===== config.mk =====
export PLATFORM = ihp-sg13g2
export DESIGN_NAME = pipeline_hazard_ctrl_flat
export DESIGN_NICKNAME = d
export VERILOG_FILES = /design/src/rtl/pipeline_hazard_ctrl_pkg.sv /design/src/rtl/pipeline_hazard_ctrl_if.sv /design/src/rtl/pipeline_hazard_ctrl_fwd_select.sv /design/src/rtl/pipeline_hazard_ctrl.sv /design/src/flat_wrapper.sv
export SDC_FILE = /design/constraint.sdc
export NUM_CORES = 1
export LEC_CHECK = 0
export ABC_AREA = 1
export BUFFER_PORTS_ARGS = -buffer_cell sg13g2_buf_2
export CAP_MARGIN = 20
export CORE_MARGIN = 20
export CORE_UTILIZATION = 53
export DETAILED_ROUTE_END_ITERATION = 12
export MAX_ROUTING_LAYER = Metal4
export PLACE_DENSITY = 0.83
export REMOVE_ABC_BUFFERS = 1
export SLEW_MARGIN = 30
export SYNTH_ARGS = -nofsm -noshare
export SYNTH_HDL_FRONTEND = slang
export SYNTH_SLANG_ARGS = --single-unit

===== constraint.sdc =====
create_clock -name clk -period 1.87 [get_ports clk]
set_clock_uncertainty 0.05 [all_clocks]
set_input_delay 0 -clock clk [delete_from_list [all_inputs] [get_ports clk]]
set_output_delay 0 -clock clk [all_outputs]
set_load 0.02 [all_outputs]

===== src/rtl/pipeline_hazard_ctrl_pkg.sv =====
// ---------------------------------------------------------------------------
// pipe_ctrl_pkg
//   Shared definitions for the 5-stage pipeline hazard controller:
//   - FSM state encoding (RUN / DRAIN / HALTED)
//   - EX operand forwarding select encoding
//   - STOP opcode value
//   - register-match helper used by the forwarding comparators
// ---------------------------------------------------------------------------
package pipe_ctrl_pkg;

  typedef enum logic [1:0] {
    ST_RUN    = 2'd0,
    ST_DRAIN  = 2'd1,
    ST_HALTED = 2'd2
  } state_t;

  localparam logic [1:0] FWD_RF  = 2'b00;
  localparam logic [1:0] FWD_WB  = 2'b01;
  localparam logic [1:0] FWD_MEM = 2'b10;

  localparam logic [5:0] OP_STOP = 6'h3F;

  // True when an opcode field decodes as STOP (for the main decoder side).
  function automatic logic is_stop_op(input logic [5:0] op);
    return (op == OP_STOP);
  endfunction

  // A producing stage matches an operand only if it writes a non-zero register.
  function automatic logic reg_match(input logic       we,
                                     input logic [4:0] rd,
                                     input logic [4:0] rs);
    return we && (rd != 5'd0) && (rd == rs);
  endfunction

endpackage


===== src/rtl/pipeline_hazard_ctrl_if.sv =====
// ---------------------------------------------------------------------------
// pipeline_hazard_ctrl_if
//   Bundle between the pipeline datapath (master) and the hazard controller
//   (slave).
//   master drives : id_rs, id_rt, id_uses_rs, id_uses_rt, id_stop,
//                   ex_rd, ex_regwrite, ex_mem2reg, ex_redirect,
//                   mem_rd, mem_regwrite, wb_rd, wb_regwrite
//   slave drives  : pc_we, if_id_we, if_id_flush, id_ex_flush,
//                   fwd_a, fwd_b, halted, stall_cnt[CNT_W]
// ---------------------------------------------------------------------------
interface pipeline_hazard_ctrl_if #(
  parameter int CNT_W = 16
);
  import pipe_ctrl_pkg::*;

  logic [4:0]       id_rs;
  logic [4:0]       id_rt;
  logic             id_uses_rs;
  logic             id_uses_rt;
  logic             id_stop;
  logic [4:0]       ex_rd;
  logic             ex_regwrite;
  logic             ex_mem2reg;
  logic             ex_redirect;
  logic [4:0]       mem_rd;
  logic             mem_regwrite;
  logic [4:0]       wb_rd;
  logic             wb_regwrite;

  logic             pc_we;
  logic             if_id_we;
  logic             if_id_flush;
  logic             id_ex_flush;
  logic [1:0]       fwd_a;
  logic [1:0]       fwd_b;
  logic             halted;
  logic [CNT_W-1:0] stall_cnt;

  modport master (
    output id_rs, id_rt, id_uses_rs, id_uses_rt, id_stop,
           ex_rd, ex_regwrite, ex_mem2reg, ex_redirect,
           mem_rd, mem_regwrite, wb_rd, wb_regwrite,
    input  pc_we, if_id_we, if_id_flush, id_ex_flush,
           fwd_a, fwd_b, halted, stall_cnt
  );

  modport slave (
    input  id_rs, id_rt, id_uses_rs, id_uses_rt, id_stop,
           ex_rd, ex_regwrite, ex_mem2reg, ex_redirect,
           mem_rd, mem_regwrite, wb_rd, wb_regwrite,
    output pc_we, if_id_we, if_id_flush, id_ex_flush,
           fwd_a, fwd_b, halted, stall_cnt
  );

endinterface


===== src/rtl/pipeline_hazard_ctrl_fwd_select.sv =====
// ---------------------------------------------------------------------------
// fwd_select
//   Combinational forwarding select for one EX operand.
//   i_ex_reg        : source register of the operand held in ID/EX
//   i_mem_rd/_regwrite, i_wb_rd/_regwrite : producers in MEM and WB
//   o_fwd           : FWD_MEM, FWD_WB or FWD_RF (MEM wins on a double match)
// ---------------------------------------------------------------------------
module fwd_select
  import pipe_ctrl_pkg::*;
(
  input  logic [4:0] i_ex_reg,
  input  logic [4:0] i_mem_rd,
  input  logic       i_mem_regwrite,
  input  logic [4:0] i_wb_rd,
  input  logic       i_wb_regwrite,
  output logic [1:0] o_fwd
);

  // Youngest producer (MEM) takes priority over WB.
  always_comb begin
    o_fwd = FWD_RF;
    if (reg_match(i_mem_regwrite, i_mem_rd, i_ex_reg)) begin
      o_fwd = FWD_MEM;
    end else if (reg_match(i_wb_regwrite, i_wb_rd, i_ex_reg)) begin
      o_fwd = FWD_WB;
    end else begin
      o_fwd = FWD_RF;
    end
  end

endmodule


===== src/rtl/pipeline_hazard_ctrl.sv =====
// ---------------------------------------------------------------------------
// pipeline_hazard_ctrl
//   Sequencing controller for the IF/ID/EX/MEM/WB pipeline: PC and IF/ID
//   write enables, IF/ID and ID/EX flushes, EX forwarding selects, the STOP
//   drain/halt sequence and a saturating load-use stall counter.
//   clk    : rising-edge clock
//   rst_n  : synchronous active-low reset
//   hz     : slave side of pipeline_hazard_ctrl_if (all pipeline signals)
// ---------------------------------------------------------------------------
module pipeline_hazard_ctrl
  import pipe_ctrl_pkg::*;
#(
  parameter int DRAIN_CYCLES = 3,
  parameter int CNT_W        = 16
) (
  input  logic                 clk,
  input  logic                 rst_n,
  pipeline_hazard_ctrl_if.slave hz
);

  localparam int             DW         = (DRAIN_CYCLES > 1) ? $clog2(DRAIN_CYCLES) : 1;
  localparam logic [DW-1:0]  DRAIN_LOAD = DW'(DRAIN_CYCLES - 1);

  state_t           r_state;
  logic [DW-1:0]    r_drain_cnt;
  logic             r_halted;
  logic [CNT_W-1:0] r_stall_cnt;
  logic [4:0]       r_ex_rs;
  logic [4:0]       r_ex_rt;

  logic             w_load_use;
  logic             w_count_stall;
  logic             w_stop_accept;
  logic             w_pc_we;
  logic             w_if_id_we;
  logic             w_if_id_flush;
  logic             w_id_ex_flush;
  logic [1:0]       w_fwd_a;
  logic [1:0]       w_fwd_b;

  // Hazard detection and per-state pipeline control.
  always_comb begin
    w_load_use = hz.ex_mem2reg && hz.ex_regwrite && (hz.ex_rd != 5'd0) &&
                 ((hz.id_uses_rs && (hz.id_rs == hz.ex_rd)) ||
                  (hz.id_uses_rt && (hz.id_rt == hz.ex_rd)));
    w_pc_we       = 1'b0;
    w_if_id_we    = 1'b0;
    w_if_id_flush = 1'b0;
    w_id_ex_flush = 1'b1;
    w_count_stall = 1'b0;
    w_stop_accept = 1'b0;
    case (r_state)
      ST_RUN: begin
        if (hz.ex_redirect) begin
          // Wrong-path instructions in IF/ID and ID are both squashed.
          w_pc_we       = 1'b1;
          w_if_id_we    = 1'b1;
          w_if_id_flush = 1'b1;
          w_id_ex_flush = 1'b1;
        end else if (w_load_use) begin
          w_pc_we       = 1'b0;
          w_if_id_we    = 1'b0;
          w_id_ex_flush = 1'b1;
          w_count_stall = 1'b1;
        end else if (hz.id_stop) begin
          w_pc_we       = 1'b0;
          w_if_id_we    = 1'b0;
          w_id_ex_flush = 1'b1;
          w_stop_accept = 1'b1;
        end else begin
          w_pc_we       = 1'b1;
          w_if_id_we    = 1'b1;
          w_id_ex_flush = 1'b0;
        end
      end
      ST_DRAIN, ST_HALTED: begin
        // Front end frozen; only older instructions keep moving.
        w_pc_we       = 1'b0;
        w_if_id_we    = 1'b0;
        w_if_id_flush = 1'b0;
        w_id_ex_flush = 1'b1;
      end
      default: begin
        w_pc_we       = 1'b0;
        w_if_id_we    = 1'b0;
        w_if_id_flush = 1'b0;
        w_id_ex_flush = 1'b1;
      end
    endcase
  end

  // STOP sequencing FSM with drain counter and registered halted flag.
  always_ff @(posedge clk) begin
    if (!rst_n) begin
      r_state     <= ST_RUN;
      r_drain_cnt <= '0;
      r_halted    <= 1'b0;
    end else begin
      case (r_state)
        ST_RUN: begin
          if (w_stop_accept) begin
            r_state     <= ST_DRAIN;
            r_drain_cnt <= DRAIN_LOAD;
          end
        end
        ST_DRAIN: begin
          if (r_drain_cnt == '0) begin
            r_state  <= ST_HALTED;
            r_halted <= 1'b1;
          end else begin
            r_drain_cnt <= r_drain_cnt - DW'(1);
          end
        end
        ST_HALTED: begin
          r_halted <= 1'b1;
        end
        default: begin
          // Unreachable encoding: park safely with the front end frozen.
          r_state  <= ST_HALTED;
          r_halted <= 1'b1;
        end
      endcase
    end
  end

  // Saturating count of load-use stall cycles.
  always_ff @(posedge clk) begin
    if (!rst_n) begin
      r_stall_cnt <= '0;
    end else if (w_count_stall && (r_stall_cnt != {CNT_W{1'b1}})) begin
      r_stall_cnt <= r_stall_cnt + CNT_W'(1);
    end
  end

  // Shadow of the ID/EX source fields; a bubble carries register 0.
  always_ff @(posedge clk) begin
    if (!rst_n) begin
      r_ex_rs <= 5'd0;
      r_ex_rt <= 5'd0;
    end else if (w_id_ex_flush) begin
      r_ex_rs <= 5'd0;
      r_ex_rt <= 5'd0;
    end else begin
      r_ex_rs <= hz.id_rs;
      r_ex_rt <= hz.id_rt;
    end
  end

  fwd_select u_fwd_a (
    .i_ex_reg      (r_ex_rs),
    .i_mem_rd      (hz.mem_rd),
    .i_mem_regwrite(hz.mem_regwrite),
    .i_wb_rd       (hz.wb_rd),
    .i_wb_regwrite (hz.wb_regwrite),
    .o_fwd         (w_fwd_a)
  );

  fwd_select u_fwd_b (
    .i_ex_reg      (r_ex_rt),
    .i_mem_rd      (hz.mem_rd),
    .i_mem_regwrite(hz.mem_regwrite),
    .i_wb_rd       (hz.wb_rd),
    .i_wb_regwrite (hz.wb_regwrite),
    .o_fwd         (w_fwd_b)
  );

  assign hz.pc_we       = w_pc_we;
  assign hz.if_id_we    = w_if_id_we;
  assign hz.if_id_flush = w_if_id_flush;
  assign hz.id_ex_flush = w_id_ex_flush;
  assign hz.fwd_a       = w_fwd_a;
  assign hz.fwd_b       = w_fwd_b;
  assign hz.halted      = r_halted;
  assign hz.stall_cnt   = r_stall_cnt;

endmodule


===== src/flat_wrapper.sv =====
// flat-port wrapper written by rule: the top's interface ports become plain ports
module pipeline_hazard_ctrl_flat import pipe_ctrl_pkg::*;
#(
  parameter int DRAIN_CYCLES = 3,
  parameter int CNT_W        = 16
)
  (clk, rst_n, hz_id_rs, hz_id_rt, hz_id_uses_rs, hz_id_uses_rt, hz_id_stop, hz_ex_rd, hz_ex_regwrite, hz_ex_mem2reg, hz_ex_redirect, hz_mem_rd, hz_mem_regwrite, hz_wb_rd, hz_wb_regwrite, hz_pc_we, hz_if_id_we, hz_if_id_flush, hz_id_ex_flush, hz_fwd_a, hz_fwd_b, hz_halted, hz_stall_cnt);
  pipeline_hazard_ctrl_if #(.CNT_W(CNT_W)) hz_i ();
  input  logic clk;
  input  logic rst_n;
  input wire logic [$bits(hz_i.id_rs)-1:0] hz_id_rs;
  input wire logic [$bits(hz_i.id_rt)-1:0] hz_id_rt;
  input wire logic [$bits(hz_i.id_uses_rs)-1:0] hz_id_uses_rs;
  input wire logic [$bits(hz_i.id_uses_rt)-1:0] hz_id_uses_rt;
  input wire logic [$bits(hz_i.id_stop)-1:0] hz_id_stop;
  input wire logic [$bits(hz_i.ex_rd)-1:0] hz_ex_rd;
  input wire logic [$bits(hz_i.ex_regwrite)-1:0] hz_ex_regwrite;
  input wire logic [$bits(hz_i.ex_mem2reg)-1:0] hz_ex_mem2reg;
  input wire logic [$bits(hz_i.ex_redirect)-1:0] hz_ex_redirect;
  input wire logic [$bits(hz_i.mem_rd)-1:0] hz_mem_rd;
  input wire logic [$bits(hz_i.mem_regwrite)-1:0] hz_mem_regwrite;
  input wire logic [$bits(hz_i.wb_rd)-1:0] hz_wb_rd;
  input wire logic [$bits(hz_i.wb_regwrite)-1:0] hz_wb_regwrite;
  output wire logic [$bits(hz_i.pc_we)-1:0] hz_pc_we;
  output wire logic [$bits(hz_i.if_id_we)-1:0] hz_if_id_we;
  output wire logic [$bits(hz_i.if_id_flush)-1:0] hz_if_id_flush;
  output wire logic [$bits(hz_i.id_ex_flush)-1:0] hz_id_ex_flush;
  output wire logic [$bits(hz_i.fwd_a)-1:0] hz_fwd_a;
  output wire logic [$bits(hz_i.fwd_b)-1:0] hz_fwd_b;
  output wire logic [$bits(hz_i.halted)-1:0] hz_halted;
  output wire logic [$bits(hz_i.stall_cnt)-1:0] hz_stall_cnt;
  assign hz_i.id_rs = hz_id_rs;
  assign hz_i.id_rt = hz_id_rt;
  assign hz_i.id_uses_rs = hz_id_uses_rs;
  assign hz_i.id_uses_rt = hz_id_uses_rt;
  assign hz_i.id_stop = hz_id_stop;
  assign hz_i.ex_rd = hz_ex_rd;
  assign hz_i.ex_regwrite = hz_ex_regwrite;
  assign hz_i.ex_mem2reg = hz_ex_mem2reg;
  assign hz_i.ex_redirect = hz_ex_redirect;
  assign hz_i.mem_rd = hz_mem_rd;
  assign hz_i.mem_regwrite = hz_mem_regwrite;
  assign hz_i.wb_rd = hz_wb_rd;
  assign hz_i.wb_regwrite = hz_wb_regwrite;
  assign hz_pc_we = hz_i.pc_we;
  assign hz_if_id_we = hz_i.if_id_we;
  assign hz_if_id_flush = hz_i.if_id_flush;
  assign hz_id_ex_flush = hz_i.id_ex_flush;
  assign hz_fwd_a = hz_i.fwd_a;
  assign hz_fwd_b = hz_i.fwd_b;
  assign hz_halted = hz_i.halted;
  assign hz_stall_cnt = hz_i.stall_cnt;
  pipeline_hazard_ctrl #(.DRAIN_CYCLES(DRAIN_CYCLES), .CNT_W(CNT_W)) u_core (.clk(clk), .rst_n(rst_n), .hz(hz_i));
endmodule

* After elaboration in Yosys (flattened, before gate mapping)
Index checks and enable logic that the tools add are counted.
** Storage, ports and cells
- Register bits after elaboration :: 31
- Bits of input ports :: 35
- Output and inout port bits :: 25
- Logic and storage cells :: 74
** Operators by class
- $add $sub $neg :: 2
- Eq/ne operators :: 12
- Muxes and demuxes :: 28
- Bitwise operators :: 3
- Reduce and logical (&&, ||, !) cells :: 23
** Operator list (count)
- equality test 5 bit :: 6
- two-way mux 1 bit :: 19
- adder 16 x 1 -> 16 bit, second input constant :: 1
- != test 16 bit, second input constant :: 1
- nonzero test 5 bit :: 3
- logical AND 1 bit :: 12
- two-way mux 2 bit :: 6
- case mux 2 bit (3 select lines) :: 1
- AND reduction 3 bit :: 2
- logical NOT 2 bit :: 2
- != test 2 x 1 -> 1 bit, second input constant :: 2
- case mux 2 bit (2 select lines) :: 1
- inverter 1 bit :: 3
- equality test 2 x 1 -> 1 bit, second input constant :: 1
- equality test 2 bit, second input constant :: 1
- != test 2 bit, second input constant :: 1
- case mux 1 bit (2 select lines) :: 1
- AND reduction 2 bit :: 1
- nonzero test 2 bit :: 1
- OR reduction 2 bit :: 1
- subtractor 2 x 1 -> 2 bit, second input constant :: 1
- logical OR 1 bit :: 1

* Longest topological paths before layout
Gate-level depths: netlist of run 1.
- Depth in word-level cells :: 9
- Depth in mapped cells :: 11
- Depth with buffers taken out :: 11

* Hierarchy
Synthesis of run 1 repeated with hierarchy kept, for this count alone.
** Unflattened totals
- Cells, all modules :: 283
- Area, all modules :: 3734.0 sq um
** By module, submodules not included
- pipeline_hazard_ctrl :: times used 1, cells each 199, area each 3026.4 sq um
- fwd_select :: times used 2, cells each 42, area each 353.8 sq um

* Worst setup path before layout of run 1
Ideal clock, no wire load.
- Path type :: register -> register
- From :: reg u_core.r_stall_cnt[0], in the netlist u_core.hz.stall_cnt[0]
- To :: reg u_core.r_stall_cnt[12], in the netlist u_core.hz.stall_cnt[12]
- Setup time :: 0.118 ns
- Data arrival time :: 1.337 ns
- Slack :: 0.365 ns
- Cell stages (with the launch flop) :: 12
- Path buffers :: 1
- Clock period less this slack :: 1.505 ns
- Path through :: dfrbpq_1 nand2_2 nor3_2 nand4_1 nor3_2 nand3_1 nor2_2 nand3_1 buf_4 nand3_1 nand2_2 nor2_2
** On the way
- Word-level cells in the longest chain between the ends :: 2
- Elaborated cells between the ends (all ways) :: 3
** Ends and longest elaborated chain
- start: declaration :: RTL line pipeline_hazard_ctrl.sv:27 : logic [CNT_W-1:0] r_stall_cnt;
- start signal: assignment :: RTL line pipeline_hazard_ctrl.sv:131 : r_stall_cnt <= r_stall_cnt + CNT_W'(1);
- branches (longest 2 deep; another with adder 16 x 1 -> 16 bit)
Parallel ways; which one is timed is not known.
A chain may end at the register's enable or synchronous reset.

* Final worst setup path of run 1
- From :: reg u_core.r_stall_cnt[0], in the netlist u_core.hz.stall_cnt[0]
- To :: reg u_core.r_stall_cnt[3], in the netlist u_core.hz.stall_cnt[3]
Same word-level chain as after synthesis.

==> summary.txt, run 1 <==
Logic synthesis
  • Synth Instances: 250
  • Register area share after synthesis: 43.5%
  • Syn Area/Cell: roughly 14 um2
  • Syn. warnings: 1
  • Synth cell types: 25
  • Synth top area cells: dfrbpq_1, nor2_1, xnor2_1, nand3_1, nand2_1
  • Cell taking the most area after synthesis: dfrbpq_1
  • Yosys reg bits: 31
  • Mapped Area: 0.00349 mm2
  • Synth top area share: 43.5%

GRT
  • Total Routing Usage GR: between 10% and 20%
  • Initial antenna violation count: 0
  • Largest net degree at the start of global routing: 9
  • First-pass GRT wire length: 12.2 mm
  • Gr ovfl total: 0
  • Vias in the first global route: between 1500 and 2000

Finish
  • Final core occ: 75.1%
  • Post-layout net count: 398
  • Layout cell share with drive strength beyond 1: 21.0%
  • Antenna diodes: 0
  • Area Overhead vs Synth: 31.0%
  • Post-route cell area: roughly 0.0046 mm2

Drt
  • WL per Instance: 21.6 um
  • ANT nets after route: 0
  • Vias per cell: 5.35
  • Detailed Routing Iterations Pass 1: 4
  • Via count: 1935
  • Starting DRC count in detailed routing: between 90 and 100
  • Post-Route WL: 7.81 mm
  • DRC violations left: 0

Critical path
  • Critical Path Source Type: register
  • Critical path peak fanout: 8
  • WP data required: 1.92 ns
  • Reg2reg path depth: 11
  • Critical path type: register to register
  • CP Capture Type: register
  • Crit path DAT: roughly 1.8 ns
  • R2r setup slk: 0.17 ns

STA
  • Crit share post-route: between 90% and 100%
  • Setup Viol. Count Final: 0
  • Setup_tns: 0 ns
  • RSZ-0062 raised after global routing: no
  • Final worst path period need: 1.70 ns
  • Max-fanout violation count: 0
  • Final Max Tran Viols: 0
  • Final setup margin: about 0.17 ns
  • WHS: between 0.07 and 0.08 ns
  • Worst Tran Pin Value: around 0.34 ns
  • Hold Fails Final Rpt: 0
  • Fmax: ~600 MHz
  • Headroom to the max-slew limit: 86.3%

Clocking
  • Resize count post-CTS: 0
  • Reg clk slew, reported paths: 0.04 ns
  • CTS buffer count: 9
  • Worst skew pair latency: between 0.2 and 0.25 ns
  • TritonCTS clock tree: built
  • Max Root-Sink Buffers: 2
  • # clock sinks: 31
  • Root buf cell: buf_4
  • H-tree levels: 3

Placement
  • Gpl congestion: between 0.6 and 0.7
  • Pre-CTS setup slack: 0.193 ns
  • Detailed placer's ending HPWL: 5.88 mm
  • Post-DP Area: 0.00423 mm2
  • Number of I/O port buffers: 59

Worst hold path
  • Hold WC Path Type: primary input to register
  • Hold path depth: 6

Floorplanning
  • Core footprint: 0.00610 mm2
  • Ports: 60
  • FP Rows: 20
  • Die width: 121 um
  • Die area: 0.0147 mm2
  • Tapcells: 0
  • Initial Utilization: between 50% and 60%
  • DIE HEIGHT: between 100 and 150 um

Outcome
  • Status: completed

Power and ir drop
  • Leakage: 116 nW
  • Worst vdd ir: 1.91 mV
  • PD cells: 308 mW/mm2

Job
  • Max Cap Viol: 0
[layer usage]
layer | wire length, um | part of all wire, % | global-route usage (%) | vias up
Metal5 | 0 | 0 | - | -
Metal4 | 500 | 6.4 | 0.461 | 0
Metal3 | 2960 | 38 | 10.5 | 64
Metal2 | 4350 | 56 | 21.6 | 848
Metal1 | - | - | - | 1023
[flip-flops by register name, summed over array words and instances (netlist names)]
register and cells:
u_core.hz.halted 1, u_core.r_drain_cnt 2, u_core.r_ex_rt 5, u_core.r_ex_rs 5, u_core.r_state 2, u_core.hz.stall_cnt 16
[cells in the mapped netlist]
cell and count:
inv_1 31, nand2_2 3, a21o_1 1, nor2_2 3, buf_4 2, nand3b_1 2, nor3_2 2, tiehi 1
buf_1 5, nor2_1 34, nor2b_1 15, dfrbpq_1 31, nand3_1 23, nand2_1 25, or4_1 1, xor2_1 11
xnor2_1 15, nor3_1 11, a21oi_1 15, buf_2 1, nand4_1 3, a221oi_1 2, nor4_1 5, o21ai_1 3
nand2b_1 5
[per-stage QoR]
stage | power [mW] | std cells
2_1_floorplan | 1.00 | 272
3_3_place_gp | 1.06 | 339
3_5_place_dp | 1.06 | 339
4_1_cts | 1.40 | 362
5_1_grt | 1.46 | 362
6_report | 1.41 | 362
[power breakdown]
| part | internal (mW) | switching, mW | total [mW] |
|---|---|---|---|
| clock network | 0.177 | 0.160 | 0.337 |
| registers | 0.914 | 0.00636 | 0.921 |
| logic | 0.0752 | 0.0768 | 0.152 |
[cell type report]
cell class,count,area [um2]
Multi-Input combinational cell,179,1730
Sequential cell,31,1520
Fill cell,302,1520
Timing Repair Buffer,80,806
Tie cell,31,225
Inverter,31,169
Clock buffer,9,131
Clock inverter,1,5.44
[critical path, cell delays in order, from the launching register on]
cell	delay, ns
dfrbpq_1	0.25
nand2_2	0.08
nor3_2	0.11
nand4_1	0.20
nor3_2	0.16
nand3_1	0.17
nor2_2	0.09
nand3_1	0.12
buf_1	0.17
nand3_1	0.08
nand2_1	0.07
nor2_2	0.05
[repair_timing]
| action | in CTS | in global routing |
|---|---|---|
| setup buffers | 0 | 0 |
| hold buffers | 13 | 0 |
| hold endpoints to repair | 15 | 0 |
[layout by cell type (no fill, tap or decap), types with 3 or more instances in the layout]
| cell type | netlist | routed |
|---|---|---|
| nand4_1 | 3 | 3 |
| nand3_1 | 23 | 23 |
| xnor2_1 | 15 | 15 |
| dfrbpq_1 | 31 | 31 |
| tiehi | 1 | 31 |
| a21oi_1 | 15 | 15 |
| inv_1 | 31 | 32 |
| nor4_1 | 5 | 5 |
| nand2b_1 | 5 | 5 |
| buf_4 | 2 | 9 |
| nor2_1 | 34 | 34 |
| nor3_1 | 11 | 11 |
| o21ai_1 | 3 | 3 |
| nor2_2 | 3 | 3 |
| nand2_2 | 3 | 3 |
| nand2_1 | 25 | 25 |
| xor2_1 | 11 | 11 |
| buf_1 | 5 | 8 |
| nor2b_1 | 15 | 15 |
| buf_2 | 1 | 59 |
| dlygate4sd3_1 | 0 | 13 |
[logic make-up after synthesis]
logic type	synth area share [%]
AOI/OAI and AO/OA	5.87
xor gates and xnor gates	10.8
buffers and inverters	6.96
DFF	43.5
other	0.208
and+or+nand+nor	32.7
[worst paths after layout]
check | startpoint | end
worst max-delay path | u_core.hz.stall_cnt[0] | u_core.hz.stall_cnt[3]
worst max register to register | u_core.hz.stall_cnt[0] | u_core.hz.stall_cnt[3]
worst min register to register | u_core.hz.halted | u_core.hz.halted
worst min-delay path | hz_ex_redirect | u_core.r_state[0]
Note: power is estimated with default switching activity, not from simulation.
==> run 2: changes to the inputs <==
Settings changed: HOLD_SLACK_MARGIN set to 0.15.
==> run 2 against run 1 <==
First-iteration DRC count down 15%. Largest cell class unchanged. Sequential power about the same. Setup slack worse by 0.024 ns.
==> summary.txt, run 2 (synthesized netlist as in run 1, its figures left out) <==
Outcome
  • Status: completed

GRT
  • Vias in the first global route: 1922
  • Total Routing Usage GR: around 11%
  • Largest net degree at the start of global routing: 9
  • Initial antenna violation count: 0
  • Gr ovfl total: 0
  • Busiest grt layer: Metal2
  • First-pass GRT wire length: 12.3 mm
  • Metal4 Usage GRT: 0.494%
  • Global routing usage on Metal3: 10.6%
  • GR Util Metal2: a little over a fifth

Power and ir drop
  • Total chip power: roughly 1.4 mW
  • Worst vdd ir: 1.90 mV
  • PD cells: approximately 300 mW/mm2
  • Leakage: between 100 and 150 nW

STA
  • Max-fanout violation count: 0
  • Hold Fails Final Rpt: 0
  • Final Max Tran Viols: 0
  • Final setup margin: between 0.1 and 0.15 ns
  • RSZ-0062 raised after global routing: no
  • Final worst path period need: around 1.7 ns
  • Setup Viol. Count Final: 0
  • Crit share post-route: 92.2%
  • Setup_tns: 0 ns
  • Fmax: 580 MHz
  • WHS: a little over 0.2 ns
  • Headroom to the max-slew limit: 86.5%
  • Worst Tran Pin Value: 0.338 ns

Critical path
  • WP data required: 1.92 ns
  • R2r setup slk: ~0.15 ns
  • Crit path DAT: between 1.5 and 2 ns
  • Crit path to: u_core.hz.stall_cnt[3]
  • Critical Path Source Type: register
  • Reg2reg path depth: 11
  • CP Capture Type: register
  • Critical R2R Capture: u_core.hz.stall_cnt[3]
  • Critical path peak fanout: 8
  • Crit path launch: u_core.hz.stall_cnt[0]
  • Critical path type: register to register
  • Reg2reg start: u_core.hz.stall_cnt[0]

Drt
  • Starting DRC count in detailed routing: around 80
  • ANT nets after route: 0
  • WL per Instance: between 20 and 25 um
  • DRC violations left: 0
  • Vias per cell: 5.32
  • Via count: 1941
  • Post-Route WL: 7.73 mm
  • Detailed Routing Iterations Pass 1: 4

Clocking
  • Worst skew pair latency: 0.22 ns
  • Root buf cell: buf_4
  • H-tree levels: 3
  • Max Root-Sink Buffers: 2
  • # Post-CTS Setup Buffers: 0
  • CTS buffer count: 9
  • Resize count post-CTS: 0
  • Hold-fix buffers, CTS: 16
  • Reg clk slew, reported paths: 0.04 ns
  • # clock sinks: 31
  • TritonCTS clock tree: built

Finish
  • Layout cell share with drive strength beyond 1: 20.8%
  • Highest-count cells in the layout ignoring fill and taps: buf_2, nor2_1, inv_1, dfrbpq_1, tiehi
  • Antenna diodes: 0
  • Area Overhead vs Synth: 32.5%
  • Filler instances: 299
  • Commonest non-fill, non-tap cell in the layout: buf_2
  • Max FFs per register: 16
  • Post-layout net count: 401

Floorplanning
  • Core footprint: roughly 0.0061 mm2
  • Tapcells: 0
  • Die width: 121 um
  • DIE HEIGHT: about 120 um
  • Initial Utilization: 57.3%
  • Die area: 0.0147 mm2
  • Ports: 60
  • FP Rows: 20

Placement
  • Number of I/O port buffers: 59
  • Gpl congestion: 0.648
  • Detailed placer's ending HPWL: 5.88 mm
  • Pre-CTS setup slack: between 0.15 and 0.2 ns

Worst hold path
  • Hold WC Path Type: primary input to output pin
  • Hold path depth: 4

Job
  • Max Cap Viol: 0
run 2: changes by cell type in the layout (fill, tap and decap cells not counted):
cell           delta
dlygate4sd3_1     +3
run 2: metrics by stage:
stage	instance area [um2]	utilization (%)	cells
floorplan	3640	-	272
global placement	4230	69.4	339
detailed placement	4230	69.4	339
CTS	4630	75.9	365
global route	4630	75.9	365
finish	4630	75.9	365
run 2: layout make-up:
type / instances / area (um2) / share of cell area [%]
sequential: 31 / 1520 / 32.8
timing repair buffer: 83 / 855 / 18.5
clock buffer: 9 / 131 / 2.82
tie: 31 / 225 / 4.86
inverter: 31 / 169 / 3.65
clock inverter: 1 / 5.44 / 0.118
multi-input combinational: 179 / 1730 / 37.3
run 2: per-layer routing:
| metal | vias to the layer above | routed length (um) |
|---|---|---|
| Metal5 | - | 0 |
| Metal1 | 1027 | - |
| Metal4 | 0 | 403 |
| Metal2 | 846 | 4360 |
| Metal3 | 68 | 2970 |
run 2: worst min path at each step:
| stage | slack, ns | start | endpoint |
|---|---|---|---|
| after global placement | 0.12 | hz_id_rt[0] | u_core.r_ex_rt[0] |
| after floorplan | 0.04 | rst_n | u_core.hz.stall_cnt[13] |
| final | 0.21 | hz_mem_regwrite | hz_fwd_a[1] |
| after global routing | 0.22 | hz_mem_regwrite | hz_fwd_a[1] |
| after CTS | 0.21 | hz_mem_regwrite | hz_fwd_b[1] |
| after detailed placement | 0.12 | hz_id_rt[2] | u_core.r_ex_rt[2] |
run 2: power breakdown:
part           internal, mW  switching [mW]
registers             0.915         0.00616
logic                0.0775          0.0759
clock network         0.177           0.152
total                  1.17           0.234
run 2: critical path, stage by stage, from the launching register on:
cell and delay, ns:
dfrbpq_1 0.25, nand2_2 0.08, nor3_2 0.11, nand4_1 0.21
nor3_2 0.17, nand3_1 0.17, nor2_2 0.09, nand3_1 0.12
buf_1 0.17, nand3_1 0.08, nand2_1 0.07, nor2_2 0.05
==> run 3: changes to the inputs <==
Settings changed: CORE_UTILIZATION 53 to 55, CTS_BUF_LIST set to sg13g2_buf_2, PLACE_DENSITY 0.83 to 0.86.
==> run 3 against run 2 <==
Non-clock buffer count up 1. Core utilization increased by 0.53 points. Largest power group unchanged. Largest cell class unchanged. Combinational power barely moved.
==> summary.txt, run 3 (synthesized netlist as in run 1, its figures left out) <==
Outcome
  • Status: completed

Clocking
  • # clock sinks: 31
  • Worst skew pair latency: 0.23 ns
  • Reg clk slew, reported paths: 0.06 ns
  • H-tree levels: 3
  • Max Root-Sink Buffers: 2
  • CTS buffer count: 9
  • TritonCTS clock tree: built
  • Root buf cell: buf_2

Placement
  • Number of I/O port buffers: slightly below 60
  • Detailed placer's ending HPWL: 5.75 mm
  • Post-DP Area: 0.00422 mm2
  • Gpl congestion: 0.648

STA
  • Setup_tns: 0 ns
  • RSZ-0062 raised after global routing: no
  • Headroom to the max-slew limit: slightly below 90%
  • Hold Fails Final Rpt: 0
  • Max-fanout violation count: 0
  • Setup Viol. Count Final: 0
  • Final Max Tran Viols: 0
  • Fmax: around 570 MHz
  • Worst Tran Pin Value: roughly 0.32 ns
  • Final worst path period need: 1.74 ns
  • Crit share post-route: 93.2%
  • WHS: 0.179 ns

Floorplanning
  • Die area: 0.0143 mm2
  • FP Rows: 20
  • Ports: 60
  • Die width: around 120 um
  • DIE HEIGHT: between 100 and 150 um
  • Initial Utilization: 58.4%
  • Tapcells: 0
  • Core footprint: approximately 0.006 mm2

Finish
  • Max FFs per register: 16
  • Filler instances: 266
  • Area Overhead vs Synth: 31.0%
  • Layout cell share with drive strength beyond 1: between 20% and 30%
  • Commonest non-fill, non-tap cell in the layout: buf_2
  • Final core occ: 76.5%
  • Highest-count cells in the layout ignoring fill and taps: buf_2, nor2_1, inv_1, dfrbpq_1, tiehi
  • Antenna diodes: 0
  • FF+latch area: 0.00152 mm2
  • Post-route cell area: 0.00458 mm2
  • Area occupied by multi-input gates: 0.00173 mm2
  • Post-layout net count: 402

GRT
  • Vias in the first global route: 1992
  • First-pass GRT wire length: 12.0 mm
  • Initial antenna violation count: 0
  • Total Routing Usage GR: 10.5%
  • Gr ovfl total: 0
  • Largest net degree at the start of global routing: 9

Drt
  • Via count: 1986
  • DRC violations left: 0
  • Starting DRC count in detailed routing: 110
  • WL per Instance: 21.0 um
  • Vias per cell: 5.43
  • Post-Route WL: 7.70 mm
  • ANT nets after route: 0
  • Detailed Routing Iterations Pass 1: 4

Critical path
  • Reg2reg start: u_core.hz.stall_cnt[0]
  • R2r setup slk: roughly 0.13 ns
  • Critical Path Source Type: register
  • WP data required: 1.92 ns
  • Critical path peak fanout: 6
  • Critical path type: register to register
  • CP Capture Type: register
  • Critical R2R Capture: u_core.hz.stall_cnt[9]
  • Reg2reg path depth: 11
  • Crit path DAT: 1.79 ns

Worst hold path
  • Hold path depth: 5
  • Hold WC Path Type: primary input to register
  • Hold Path Sink: u_core.hz.stall_cnt[15]
  • Worst hold path startpoint: hz_ex_redirect

Power and ir drop
  • PD cells: 286 mW/mm2
  • Leakage: 114 nW
  • Worst vdd ir: 2.08 mV

Job
  • Max Cap Viol: 0
-- run 3: cell types whose count changed in the layout (fill, tap and decap cells not counted), sizes merged --
cell,change
dlygate4sd3,-1
buf,+2
-- run 3: stage by stage --
stage / setup slack (ns) / instances / power [mW]
after floorplan: 0.0437 / 272 / 1.00
after global placement: 0.286 / 338 / 1.06
after detailed placement: 0.194 / 338 / 1.06
after CTS: 0.171 / 363 / 1.31
after global routing: 0.000391 / 366 / 1.36
final: 0.127 / 366 / 1.31
-- run 3: cell type report --
| type | instances | share of cell area, % |
|---|---|---|
| Timing Repair Buffer | 84 | 18.6 |
| Tie cell | 31 | 4.91 |
| Inverter | 31 | 3.69 |
| Multi-Input combinational cell | 179 | 37.7 |
| Clock buffer | 9 | 1.78 |
| Clock inverter | 1 | 0.119 |
| Sequential cell | 31 | 33.2 |
-- run 3: per-layer routing --
metal   track usage [%]  wire [um]  vias up
Metal1                -          -     1029
Metal2             20.2       4250      890
Metal3             11.2       3110       67
Metal4                0        336        0
Metal5                -          0        -
-- run 3: worst max-delay path by stage --
stage / from / end / slack, ns / depth (start not counted)
after floorplan: u_core.hz.stall_cnt[0] / u_core.hz.stall_cnt[12] / 0.04 / 10
after global placement: u_core.hz.stall_cnt[0] / u_core.hz.stall_cnt[3] / 0.29 / 11
after detailed placement: u_core.hz.stall_cnt[0] / u_core.hz.stall_cnt[3] / 0.19 / 11
after CTS: u_core.hz.stall_cnt[0] / u_core.hz.stall_cnt[3] / 0.17 / 11
after global routing: u_core.hz.stall_cnt[0] / u_core.hz.stall_cnt[9] / 0.0004 / 11
final: u_core.hz.stall_cnt[0] / u_core.hz.stall_cnt[9] / 0.13 / 11
-- run 3: power breakdown --
part / total, mW / switching [mW] / internal [mW]
clock: 0.240 / 0.145 / 0.0957
combinational: 0.152 / 0.0754 / 0.0763
sequential: 0.917 / 0.00637 / 0.911
-- run 3: critical path, stage by stage (launching register included) --
cell	delay [ns]
dfrbpq_1	0.25
nand2_2	0.08
nor3_2	0.11
nand4_1	0.21
nor3_2	0.16
nand3_1	0.18
nor2_2	0.09
nand3_1	0.11
buf_1	0.15
nand3_1	0.06
nand2_1	0.07
nor2_1	0.09
-- run 3: timing repair --
item | CTS | global route
hold buffers | 15 | 0
setup buffers | 0 | 3
setup endpoints to repair | 0 | 3
endpoints found under the hold margin | 27 | 0
resized for setup | 0 | 0
